`config.mk`:
```
export PLATFORM = ihp-sg13g2
export DESIGN_NAME = sync_frame
export DESIGN_NICKNAME = d
export VERILOG_FILES = /design/src/rtl/sync_frame.sv
export SDC_FILE = /design/constraint.sdc
export NUM_CORES = 1
export LEC_CHECK = 0
export BUFFER_PORTS_ARGS = -buffer_cell sg13g2_buf_2
export CORE_AREA = 20 20 83 86
export CTS_CLUSTER_SIZE = 8
export DETAILED_ROUTE_END_ITERATION = 12
export DIE_AREA = 0 0 103 106
export PLACE_DENSITY = 0.7
export SLEW_MARGIN = 40
export SYNTH_ARGS = -nofsm -noshare
export SYNTH_HDL_FRONTEND = slang
export SYNTH_SLANG_ARGS = --single-unit
```
`constraint.sdc`:
```
create_clock -name clk_out -period 1.3 [get_ports clk_out]
set_input_delay 0.065 -clock clk_out [delete_from_list [all_inputs] [get_ports clk_out]]
set_output_delay 0.065 -clock clk_out [all_outputs]
set_load 0.02 [all_outputs]
```
`src/rtl/sync_frame.sv`:
```
// rtl/sync_frame.sv - serial frame synchronizer: header hunt, confirm, lock, flywheel.
// Define FRAME_STROBE_EN to add the frame_start first-payload-bit strobe.
module sync_frame #(
   parameter int              SW        = 8,
   parameter logic [SW-1:0]   SYNC_WORD = 8'hA7,
   parameter int              FRAME_LEN = 64,
   parameter int              CONFIRM_N = 2,
   parameter int              LOSS_N    = 3
) (
   input  logic       clk_out,
   input  logic       rst,
   input  logic       data_in,
   output logic       is_frame_sychronized,
   output logic [2:0] synchronizer_state
`ifdef FRAME_STROBE_EN
   ,
   output logic       frame_start
`endif
);

   localparam int CW = (FRAME_LEN > 2) ? $clog2(FRAME_LEN) : 1;
   localparam int HW = $clog2(CONFIRM_N + 2);
   localparam int MW = $clog2(LOSS_N + 2);
   localparam logic [CW-1:0] CNT_LAST  = CW'(FRAME_LEN - 1);
   localparam logic [HW-1:0] HITS_LOCK = HW'(CONFIRM_N);
   localparam logic [MW-1:0] MISS_LOSS = MW'(LOSS_N);

   typedef enum logic [2:0] {
      HUNT     = 3'd0,
      CONFIRM  = 3'd1,
      SYNC     = 3'd2,
      FLYWHEEL = 3'd3
   } state_e;

   state_e        state_q, state_d;
   // The oldest header bit never reaches the comparator a second time, so only
   // SW-1 bits of history are kept; the newest bit comes straight from data_in.
   logic [SW-2:0] sr_q, sr_d;
   logic [CW-1:0] cnt_q, cnt_d;
   logic [HW-1:0] hits_q, hits_d, hits_inc;
   logic [MW-1:0] miss_q, miss_d, miss_inc;
   logic [SW-1:0] window;
   logic          hit;
   logic          checkpoint;

   assign window     = {sr_q, data_in};
   assign hit        = (window == SYNC_WORD);
   assign checkpoint = (cnt_q == CNT_LAST);
   assign hits_inc   = hits_q + HW'(1);
   assign miss_inc   = miss_q + MW'(1);
   assign sr_d       = window[SW-2:0];

   always_comb begin
      state_d = state_q;
      hits_d  = hits_q;
      miss_d  = miss_q;
      cnt_d   = checkpoint ? '0 : cnt_q + CW'(1);
      case (state_q)
         HUNT: begin
            if (hit) begin
               state_d = CONFIRM;
               hits_d  = HW'(1);
               cnt_d   = '0;
            end
         end
         CONFIRM: begin
            if (checkpoint) begin
               if (hit) begin
                  hits_d = hits_inc;
                  if (hits_inc >= HITS_LOCK) state_d = SYNC;
               end else begin
                  state_d = HUNT;
               end
            end
         end
         SYNC: begin
            if (checkpoint) begin
               if (hit) begin
                  miss_d = '0;
               end else begin
                  miss_d  = MW'(1);
                  state_d = (MISS_LOSS <= MW'(1)) ? HUNT : FLYWHEEL;
               end
            end
         end
         FLYWHEEL: begin
            if (checkpoint) begin
               if (hit) begin
                  state_d = SYNC;
                  miss_d  = '0;
               end else begin
                  miss_d = miss_inc;
                  if (miss_inc >= MISS_LOSS) state_d = HUNT;
               end
            end
         end
         default: state_d = HUNT;
      endcase
      if (state_d == HUNT) begin
         hits_d = '0;
         miss_d = '0;
      end
   end

   always_ff @(posedge clk_out or negedge rst) begin
      if (!rst) begin
         state_q <= HUNT;
         sr_q    <= '0;
         cnt_q   <= '0;
         hits_q  <= '0;
         miss_q  <= '0;
      end else begin
         state_q <= state_d;
         sr_q    <= sr_d;
         cnt_q   <= cnt_d;
         hits_q  <= hits_d;
         miss_q  <= miss_d;
      end
   end

   assign synchronizer_state   = state_q;
   assign is_frame_sychronized = (state_q == SYNC) || (state_q == FLYWHEEL);

`ifdef FRAME_STROBE_EN
   logic frame_start_q, frame_start_d;

   // Pulses with the first payload bit of every frame that is still held in lock.
   assign frame_start_d = checkpoint && ((state_d == SYNC) || (state_d == FLYWHEEL));

   always_ff @(posedge clk_out or negedge rst) begin
      if (!rst) frame_start_q <= 1'b0;
      else      frame_start_q <= frame_start_d;
   end

   assign frame_start = frame_start_q;
`endif

endmodule

```
==> key figures, run 1 <==
Timing
  • Max-fanout violation count: 0
  • Upper clock frequency limit: 854 MHz
  • Unrepaired setup endpoints after global routing: no
  • Final Cycle Share: 90.1%
  • Max Clock Skew: ~6.2 ps
  • Count of pins over their slew limit: 0
  • Total count of hold-check failures in the final report: 0
  • Final number of setup-violating endpoints: 0
  • Setup tns final: 0 ps
  • Min Tclk post-route: 1170 ps
  • Relative slew margins: about nine tenths
  • Transition time at the pin with the least slew margin: ~240 ps

Power and ir drop
  • Total design power: 0.00133 W
  • Leakage power: 131 nW
  • Peak supply drop: between 5 and 6 mV
  • Power per Cell Area: 741 mW/mm^2

Global route
  • Global-route wire length before repair: 4110 um
  • Residual overflow from global routing: 0
  • Vias in the first global route: 701
  • Largest net degree at the start of global routing: 9
  • Antenna violations before repair: 0
  • Aggregate global-route resource usage: 3.52%

Die
  • Total number of placement rows: 16
  • Core outline area: 0.00377 mm^2
  • Total I/O pin count: 7
  • Width of the die: 103 um
  • Effective utilization at floorplan: 44.6%
  • Overall die area: 0.0109 mm^2
  • Well tap count: 0
  • Die Ht: 106 um

Layout
  • FF/Latch Area: 980 um^2
  • Layout Utilization: between 40% and 50%
  • Antenna diode instance count: 0
  • Fraction of final layout cells sized beyond drive strength 1: 16.3%
  • Total of fill cells in the finished design: approximately 220
  • Post-route cell area: roughly 0.0018 mm^2
  • Area of combinational cells with multiple inputs: between 600 and 700 um^2
  • Non-filler cells, final: 104
  • Final nets: 109
  • Signed area change from the synthesized netlist to the final layout: 6.36%

Clock network
  • Root Driver: buf_2
  • Clock buffer count from CTS: 5
  • Clock tree from TritonCTS: built
  • Clock transition at the registers of the reported paths: 60 ps
  • H-tree levels: 2
  • Number of clock sinks: 20
  • Maximum number of buffers from clock root to sink: 2
  • Skew-Pair Late Insertion Delay: between 150 and 200 ps

Route
  • Routed via count divided by cell count: 6.49
  • Pre-Repair DR Iteration Count: 4
  • Post-route DRC violation count: 0
  • Number of vias after detailed routing: between 600 and 700
  • Post-DRT Antenna Nets: 0
  • Routed WL: 2460 um
  • WL per Instance: 23.6 um
  • Number of DRC markers after the initial detailed-route iteration: 76

Min path
  • Worst min path class: in2async

Synth
  • Synth Register Bits: 20
  • Area of the mapped netlist: 0.00168 mm^2
  • YS warnings: 1
  • Number of distinct library cells after synthesis: 26
  • Prevailing post-synth register cell: dfrbpq_1
  • Syn avg cell area: 18.3 um^2
  • Synth Instances: 92
  • Post-Syn Nets: 95
  • Fraction of the yosys area taken by sequential cells: roughly three fifths

Placed design
  • Number of input and output port buffers inserted: 5
  • Inst Count DP: 96
  • Total placed instance area: 0.00171 mm^2
  • Placer Congestion: 0.475
  • Post-detail-place hpwl: 1760 um

Critical path
  • Setup Crit Path Kind: in2reg
  • Critical Path Source Type: primary input
  • Type of element capturing the critical path: flip-flop
  • Worst path arrival time: approximately 1200 ps
  • Crit-path max FO: 5
  • Crit path required time: 1360 ps

Outcome
  • Status: completed

Job
  • Max Cap Violations: 0
synthesized netlist by cell type, types with 2 or more instances:
cell | n | area [um^2]
nand4_1 | 4 | 43.5
or2_1 | 2 | 18.1
a22oi_1 | 3 | 32.5
nor2_1 | 11 | 79.8
inv_1 | 5 | 27.2
a21oi_1 | 2 | 18.1
nand2_1 | 7 | 50.8
nand3_1 | 6 | 54.4
xnor2_1 | 2 | 29.0
xor2_1 | 4 | 58.1
o21ai_1 | 8 | 72.6
buf_4 | 2 | 29.0
nand2b_1 | 3 | 27.2
buf_1 | 2 | 14.5
dfrbpq_1 | 20 | 980
registers in the layout (all words and copies together) (netlist names):
name,flops
sr_q,7
cnt_q,6
miss_q,3
hits_q,2
synchronizer_state,2
timing repair:
item | CTS | global route
hold endpoints to repair | 1 | 0
resized for setup | 0 | 0
endpoints found under the setup margin | 0 | 1
hold buffers | 1 | 0
setup buffers | 0 | 2
area by class of cell:
type / count / share of cell area [%]
inverter: 5 / 1.52
tie: 1 / 0.405
multi-input combinational: 62 / 35.0
sequential: 20 / 54.7
clock buffer: 5 / 2.53
timing repair buffer: 11 / 5.88
power breakdown:
group	switching (W)	internal, W
Sequential	0.0000603	0.000949
Clock	0.000123	0.0000764
Combinational	0.0000598	0.0000588
path summary, 6_finish.rpt:
path                                from        end  slack, ps  depth (start not counted)
worst max-delay path             data_in  miss_q[1]        130                          7
worst min-delay path                 rst    sr_q[1]         90                          1
worst max register to register  cnt_q[0]  miss_q[1]        170                          6
worst min register to register   sr_q[4]    sr_q[5]        210                          0
max in group asynchronous            rst    sr_q[4]        920                          2
min in group clk_out             sr_q[4]    sr_q[5]        210                          0
layout by cell type, fill, tap and decap left out, drive strengths merged:
cell type    count
nand4            4
a22oi            3
nor3             1
tielo            1
dlygate4sd3      1
nor2b            1
a221oi           1
inv              5
xnor2            2
a21oi            2
and3             2
nor4             1
nand3            6
dfrbpq          20
buf             15
o21ai            8
or2              3
nand2            7
nor2            11
or3              1
xor2             4
and4             1
nand2b           3
a21o             1
critical path, stage by stage:
cell and delay [ps]:
dlygate4sd3_1 350, buf_2 80, nand4_1 210, nor4_2 240, nand2_1 100, and3_1 120
a22oi_1 80
per-layer routing:
metal / track usage (%) / vias to the layer above / routed length [um]
Metal1: - / 352 / -
Metal2: 9.20 / 302 / 1340
Metal3: 5.30 / 21 / 1040
Metal4: 0.184 / 0 / 79
Metal5: 0 / - / 0
per-stage QoR:
stage / worst slack [ps] / hold slack (ps)
global route: 34.7 / 69.8
global placement: 199 / 165
detailed placement: 124 / 165
CTS: 114 / 82.0
floorplan: 302 / 97.2
finish: 129 / 86.3
logic make-up (layout without fill, tap and decap cells):
| logic type | after synthesis | in the layout | share of synthesized area (%) |
|---|---|---|---|
| simple gates | 41 | 41 | 23.1 |
| buf+inv | 9 | 21 | 4.20 |
| compound gates | 15 | 15 | 8.94 |
| flops | 20 | 20 | 58.2 |
| xor+xnor | 6 | 6 | 5.17 |
| other cells | 1 | 1 | 0.431 |
Power figures use the tool's default switching activity.
==> run 2, diff against run 1 <==
--- a/config.mk
+++ b/config.mk
@@ -10,7 +10,6 @@
 export CTS_CLUSTER_SIZE = 8
 export DETAILED_ROUTE_END_ITERATION = 12
 export DIE_AREA = 0 0 103 106
-export PLACE_DENSITY = 0.7
 export SLEW_MARGIN = 40
 export SYNTH_ARGS = -nofsm -noshare
 export SYNTH_HDL_FRONTEND = slang
==> run 2 against run 1 <==
Critical endpoint is now cnt_q[2]. First-iteration DRC count down 50%. Critical path depth shrank 1. Clock power down 3%. Sequential share of layout area is 0.67 points higher. Routed wire length is 0.69% lower. Clock skew decreased by 4.7 ps.
==> key figures, run 2 (same netlist as run 1, synthesis figures left out) <==
Outcome
  • Status: completed

Power and ir drop
  • Leakage power: 132 nW (+0.30%)
  • Clock share of power: 14.7% (-0.3 points)
  • Internal: 0.00108 W (about the same)
  • Power per Cell Area: 746 mW/mm^2 (+0.70%)
  • Peak supply drop: 4.24 mV (-25%)
  • Combinational share of power: 9.2% (+0.3 points)
  • Net switching power: 0.000236 W (-2.8%)
  • Part of the total power dissipated in sequential elements: 76.1% (about the same)
  • Sw Ratio: 17.9% (-0.43 points)

Global route
  • Vias in the first global route: 651 (-7.1%)
  • Residual overflow from global routing: 0 (unchanged)
  • Antenna violations before repair: 0 (unchanged)
  • Largest net degree at the start of global routing: 9 (unchanged)
  • Global-route wire length before repair: 4100 um (-0.36%)
  • Aggregate global-route resource usage: 3.50% (-0.019 points)

Route
  • WL per Instance: 23.9 um (+1.3%)
  • Post-route DRC violation count: 0 (unchanged)
  • Post-DRT Antenna Nets: 0 (unchanged)
  • Routed via count divided by cell count: 6.53 (+0.60%)
  • Routed WL: 2440 um (-0.69%)
  • Number of vias after detailed routing: 666 (-1.3%)
  • Pre-Repair DR Iteration Count: 4 (unchanged)
  • Number of DRC markers after the initial detailed-route iteration: 38 (-50%)

Die
  • Core outline area: 0.00377 mm^2 (unchanged)
  • Well tap count: 0 (unchanged)
  • Overall die area: 0.0109 mm^2 (unchanged)
  • Effective utilization at floorplan: 44.6% (unchanged)
  • Width of the die: 103 um (unchanged)
  • Die Ht: 106 um (unchanged)
  • Total I/O pin count: 7 (unchanged)
  • Total number of placement rows: 16 (unchanged)

Layout
  • Register containing the most flip-flops in the final layout: sr_q
  • Registers with the most flip-flops: sr_q (7), cnt_q (6), miss_q (3)
  • Layout Utilization: 46.9% (-0.58 points)
  • Final nets: 107 (-1.8%)
  • Fraction of final layout cells sized beyond drive strength 1: 15.7% (-0.66 points)
  • Flip-flop count of the largest register, all copies and words added: 7 (unchanged)
  • Non-filler cells, final: 102 (-1.9%)
  • Antenna diode instance count: 0 (unchanged)
  • Signed area change from the synthesized netlist to the final layout: 5.06%
  • Most common cell after layout, fill and taps aside: dfrbpq_1
  • Most frequent cells in the layout: 20 x dfrbpq_1, 11 x nor2_1, 10 x buf_2

Critical path
  • Bufs and invs on worst path: 2 (unchanged)
  • Worst path arrival time: 1260 ps (+30 ps)
  • Crit-path max cell delay: 350 ps (about the same)
  • Sequence of cells on the critical path: dlygate4sd3_1, buf_2, nand4_1, or3_2, nor2_1, nor2_1
  • Crit-path max FO: 6 (+1)
  • Type of element capturing the critical path: flip-flop
  • Slowest library cell on the worst path: dlygate4sd3_1
  • Crit path required time: 1360 ps (about the same)
  • Critical Path Source Type: primary input
  • Setup Crit Path Kind: in2reg
  • Cell type group with the largest total delay on the critical path: simple AND/OR/NAND/NOR gates
  • Most repeated library cell on the critical path: nor2_1

Job
  • Max Cap Violations: 0 (unchanged)

Clock network
  • Clock buffer count from CTS: 5 (unchanged)
  • Root Driver: buf_2
  • Post-CTS Setup Repair Bufs: 0 (unchanged)
  • Count of instances resized after the clock tree is built: 0 (unchanged)
  • Skew-Pair Late Insertion Delay: 180 ps (about the same)
  • Number of clock sinks: 20 (unchanged)
  • Clock tree from TritonCTS: built
  • Clock transition at the registers of the reported paths: 50 ps (about the same)
  • H-tree levels: 2 (unchanged)
  • Maximum number of buffers from clock root to sink: 2 (unchanged)

Min path
  • Worst min path class: in2async

Placed design
  • Number of input and output port buffers inserted: 5 (unchanged)
  • Post-detail-place hpwl: 1860 um (+6.0%)
  • Inst Count DP: 96 (unchanged)
  • Placer Congestion: 0.465 (-2.0%)

Timing
  • Final Cycle Share: 91.9% (+1.9 points)
  • Setup tns final: 0 ps (unchanged)
  • Min Tclk post-route: 1200 ps (+24.5 ps)
  • Count of pins over their slew limit: 0 (unchanged)
  • Upper clock frequency limit: 837 MHz (-2.1%)
  • Max Clock Skew: 1.49 ps (-4.71 ps)
  • Transition time at the pin with the least slew margin: 276 ps (+34.0 ps)
  • Final number of setup-violating endpoints: 0 (unchanged)
  • Total count of hold-check failures in the final report: 0 (unchanged)
  • Relative slew margins: 89.0% (-1.4 points)
  • Unrepaired setup endpoints after global routing: no
  • Max-fanout violation count: 0 (unchanged)
[run 2: cell types whose count changed in the layout (fill, tap and decap cells not counted), sizes merged]
cell  delta
buf      -2
[run 2: area by class of cell]
type | count | area [um^2]
clock buffer | 5 | 45.4
fill | 220 | 2000
inverter | 5 | 27.2
multi-input combinational | 62 | 626
sequential | 20 | 980
tie | 1 | 7.26
timing repair buffer | 9 | 83.5
[run 2: final timing paths]
kind | start | to | slack (ps) | cells past startpoint
max reg2reg | cnt_q[0] | miss_q[1] | 110 | 5
max in group asynchronous | rst | miss_q[0] | 880 | 2
min | rst | sr_q[6] | 100 | 1
max | data_in | cnt_q[2] | 100 | 6
min in group clk_out | sr_q[1] | sr_q[2] | 210 | 0
min reg2reg | sr_q[1] | sr_q[2] | 210 | 0
[run 2: timing repair]
item,in CTS,in global routing
setup endpoints to repair,0,0
endpoints found under the hold margin,1,0
hold buffers,1,0
[run 2: metrics by stage]
stage               hold WS [ps]  power [W]  setup WS [ps]  cell area [um^2]
floorplan                   97.2    0.00110            302              1680
global placement             167    0.00113            195              1710
detailed placement           171    0.00114            143              1710
CTS                          101    0.00133           81.9              1770
global route                87.0    0.00137           10.9              1770
finish                      99.9    0.00132            105              1770
[run 2: metal layers]
metal / vias to the layer above / wire length [um] / track usage [%] / share of wire [%]
Metal4: 0 / 89 / 0 / 3.6
Metal2: 304 / 1280 / 9.24 / 52
Metal3: 14 / 1070 / 5.33 / 44
Metal5: - / 0 / 0 / 0
Metal1: 348 / - / - / -
[run 2: power by group through the flow]
stage,registers [W],logic (W),clock network (W)
after global placement,0.00101,0.000116,0
after floorplan,0.00101,0.0000908,0
after global routing,0.00101,0.000140,0.000221
final,0.00100,0.000121,0.000194
after CTS,0.00101,0.000124,0.000200
after detailed placement,0.00102,0.000121,0
==> run 3, diff against run 2 <==
--- a/config.mk
+++ b/config.mk
@@ -10,6 +10,7 @@
 export CTS_CLUSTER_SIZE = 8
 export DETAILED_ROUTE_END_ITERATION = 12
 export DIE_AREA = 0 0 103 106
+export SETUP_SLACK_MARGIN = 0.4
 export SLEW_MARGIN = 40
 export SYNTH_ARGS = -nofsm -noshare
 export SYNTH_HDL_FRONTEND = slang
==> run 3 against run 2 <==
Register-to-register slack gained 180 ps. Fmax grew 18%. Sequential power is essentially flat. Clock power grew 22%. Largest power group unchanged. Worst hold slack lost 22 ps. Design area grew 9.1%. Via count grew 12%. Non-clock buffer count grew 15. Largest cell class unchanged. Die area is the same. Count of clock-buffer cells in the layout grew 3.
==> key figures, run 3 (same netlist as run 1, synthesis figures left out) <==
Outcome
  • Status: completed

Timing
  • Transition time at the pin with the least slew margin: 239 ps (-36.1 ps)
  • Min Tclk post-route: 1010 ps (-185 ps)
  • Max-fanout violation count: 0 (unchanged)
  • Final number of setup-violating endpoints: 0 (unchanged)
  • Total count of hold-check failures in the final report: 0 (unchanged)
  • Unrepaired setup endpoints after global routing: yes
  • Final critical-path setup slack: 290 ps (+185 ps)
  • Upper clock frequency limit: 990 MHz (+18%)
  • Relative slew margins: 90.5% (+1.4 points)
  • Final Cycle Share: 77.7% (-14 points)
  • Setup tns final: 0 ps (unchanged)
  • Max Clock Skew: 6.96 ps (+5.47 ps)
  • Count of pins over their slew limit: 0 (unchanged)

Power and ir drop
  • Sw Ratio: 19.0% (+1.1 points)
  • Clock share of power: 16.9% (+2.2 points)
  • Power per Cell Area: 725 mW/mm^2 (-2.8%)
  • Peak supply drop: 3.93 mV (-7.4%)
  • Part of the total power dissipated in sequential elements: 71.7% (-4.4 points)
  • Internal: 0.00113 W (+4.6%)
  • Combinational share of power: 11.5% (+2.3 points)
  • Leakage power: 122 nW (-7.1%)
  • Net switching power: 0.000266 W (+13%)

Route
  • Post-route DRC violation count: 0 (unchanged)
  • Number of DRC markers after the initial detailed-route iteration: 75 (+97%)
  • Post-DRT Antenna Nets: 0 (unchanged)
  • WL per Instance: 22.3 um (-6.9%)
  • Pre-Repair DR Iteration Count: 4 (unchanged)
  • Length of routed wiring on Metal2: 1420 um (+12%)
  • Routed WL: 2670 um (+9.5%)
  • Metal3 routed WL: 1110 um (+3.4%)
  • Routed via count divided by cell count: 6.24 (-4.4%)
  • Number of vias after detailed routing: 749 (+12%)
  • Total length of routed Metal4 wires: 137 um (+54%)

Layout
  • Registers with the most flip-flops: sr_q (7), cnt_q (6), miss_q (3)
  • Flip-flop count of the largest register, all copies and words added: 7 (unchanged)
  • Final nets: 122 (+14%)
  • Most frequent cells in the layout: 19 x buf_1, 16 x dfrbpq_1, 11 x buf_2
  • Signed area change from the synthesized netlist to the final layout: 14.7%
  • Antenna diode instance count: 0 (unchanged)
  • Total of fill cells in the finished design: 223 (+1.4%)
  • Fraction of final layout cells sized beyond drive strength 1: 20.8% (+5.1 points)
  • Most common cell after layout, fill and taps aside: buf_1
  • Register containing the most flip-flops in the final layout: sr_q

Clock network
  • Skew-Pair Late Insertion Delay: 200 ps (+20 ps)
  • H-tree levels: 2 (unchanged)
  • Root Driver: buf_2
  • Clock buffer count from CTS: 5 (unchanged)
  • Maximum number of buffers from clock root to sink: 2 (unchanged)
  • Clock transition at the registers of the reported paths: 60 ps (about the same)
  • Number of clock sinks: 20 (unchanged)
  • Clock tree from TritonCTS: built

Global route
  • Antenna violations before repair: 0 (unchanged)
  • Vias in the first global route: 705 (+8.3%)
  • Residual overflow from global routing: 0 (unchanged)
  • Global-route wire length before repair: 4170 um (+1.8%)
  • Largest net degree at the start of global routing: 9 (unchanged)
  • Aggregate global-route resource usage: 3.68% (+0.18 points)

Critical path
  • Reg2Reg Depth: 6 (+1)
  • Crit path required time: 1390 ps (+30 ps)
  • Number of gates on the worst path with buffers counted: 6 (unchanged)
  • Crit-path max cell delay: 210 ps (-140 ps)
  • Setup Crit Path Kind: reg2reg
  • First element of the critical path: cnt_q[1]
  • Crit-path max FO: 7 (+1)
  • Worst path arrival time: 1100 ps (-160 ps)
  • Type of element capturing the critical path: flip-flop
  • Cell type group with the largest total delay on the critical path: simple AND/OR/NAND/NOR gates
  • Register-to-register setup slack: 290 ps (+180 ps)
  • Sequence of cells on the critical path: and4_2, nand3_1, buf_4, or2_1, a22oi_1, a22oi_1
  • Critical register-to-register path endpoint: miss_q[1]
  • CP endpoint: miss_q[1]
  • Most repeated library cell on the critical path: a22oi_1
  • Slowest library cell on the worst path: and4_2
  • Bufs and invs on worst path: 1 (-1)
  • Critical Path Source Type: flip-flop
  • Critical register-to-register path startpoint: cnt_q[1]

Die
  • Core outline area: 0.00377 mm^2 (unchanged)
  • Width of the die: 103 um (unchanged)
  • Effective utilization at floorplan: 44.6% (unchanged)
  • Total number of placement rows: 16 (unchanged)
  • Overall die area: 0.0109 mm^2 (unchanged)
  • Total I/O pin count: 7 (unchanged)
  • Well tap count: 0 (unchanged)
  • Die Ht: 106 um (unchanged)

Job
  • Max Cap Violations: 0 (unchanged)

Min path
  • Worst min path class: in2async

Placed design
  • Pre-CTS WS: 202 ps (+59.0 ps)
  • Number of input and output port buffers inserted: 5 (unchanged)
  • Placer Congestion: 0.474 (+1.8%)
  • Post-detail-place hpwl: 1770 um (-5.1%)
-- run 3: worst reg2reg max path: stages, from the launching register on --
cell and delay, ps:
dfrbpq_2 200, and4_2 210, nand3_1 80, buf_4 110, or2_1 110, a22oi_1 110, a22oi_1 90
-- run 3: worst min path at each step --
stage / endpoint
floorplan: sr_q[0]
global placement: sr_q[0]
detailed placement: sr_q[0]
CTS: cnt_q[2]
global route: cnt_q[2]
finish: cnt_q[2]
-- run 3: area by class of cell --
class | count | area [um^2] | area share [%]
Inverter | 5 | 27.2 | 1.41
Timing Repair Buffer | 24 | 201 | 10.4
Clock buffer | 8 | 67.1 | 3.48
Multi-Input combinational cell | 62 | 640 | 33.2
Tie cell | 1 | 7.26 | 0.376
Sequential cell | 20 | 987 | 51.1
-- run 3: layer usage --
metal / global-route usage, % / part of all wire, %
Metal3: 5.37 / 42
Metal4: 0 / 5.1
Metal2: 10.1 / 53
Metal5: 0 / 0
-- run 3: stage by stage --
stage	util, %	hold slack [ps]	cells	power [W]	cell area [um^2]
6_report	51.2	77.5	120	0.00140	1930
5_1_grt	51.2	62.5	120	0.00145	1930
4_1_cts	50.6	77.5	118	0.00140	1910
3_5_place_dp	45.5	169	96	0.00115	1720
3_3_place_gp	45.5	167	96	0.00114	1720
2_1_floorplan	-	97.2	92	0.00111	1690
-- run 3: power by group through the flow --
stage | clock network [W] | registers (W) | logic [W]
6_report | 0.000236 | 0.00100 | 0.000160
5_1_grt | 0.000268 | 0.00101 | 0.000178
4_1_cts | 0.000244 | 0.00100 | 0.000161
3_5_place_dp | 0 | 0.00103 | 0.000119
3_3_place_gp | 0 | 0.00102 | 0.000117
2_1_floorplan | 0 | 0.00101 | 0.0000919
-- run 3: timing repair --
| item | CTS | global route |
|---|---|---|
| gates resized for setup | 1 | 2 |
| setup buffers | 13 | 2 |
| hold buffers | 1 | 0 |
| setup endpoints to repair | 13 | 13 |
| endpoints found under the hold margin | 1 | 0 |
| pin swaps | 7 | 7 |
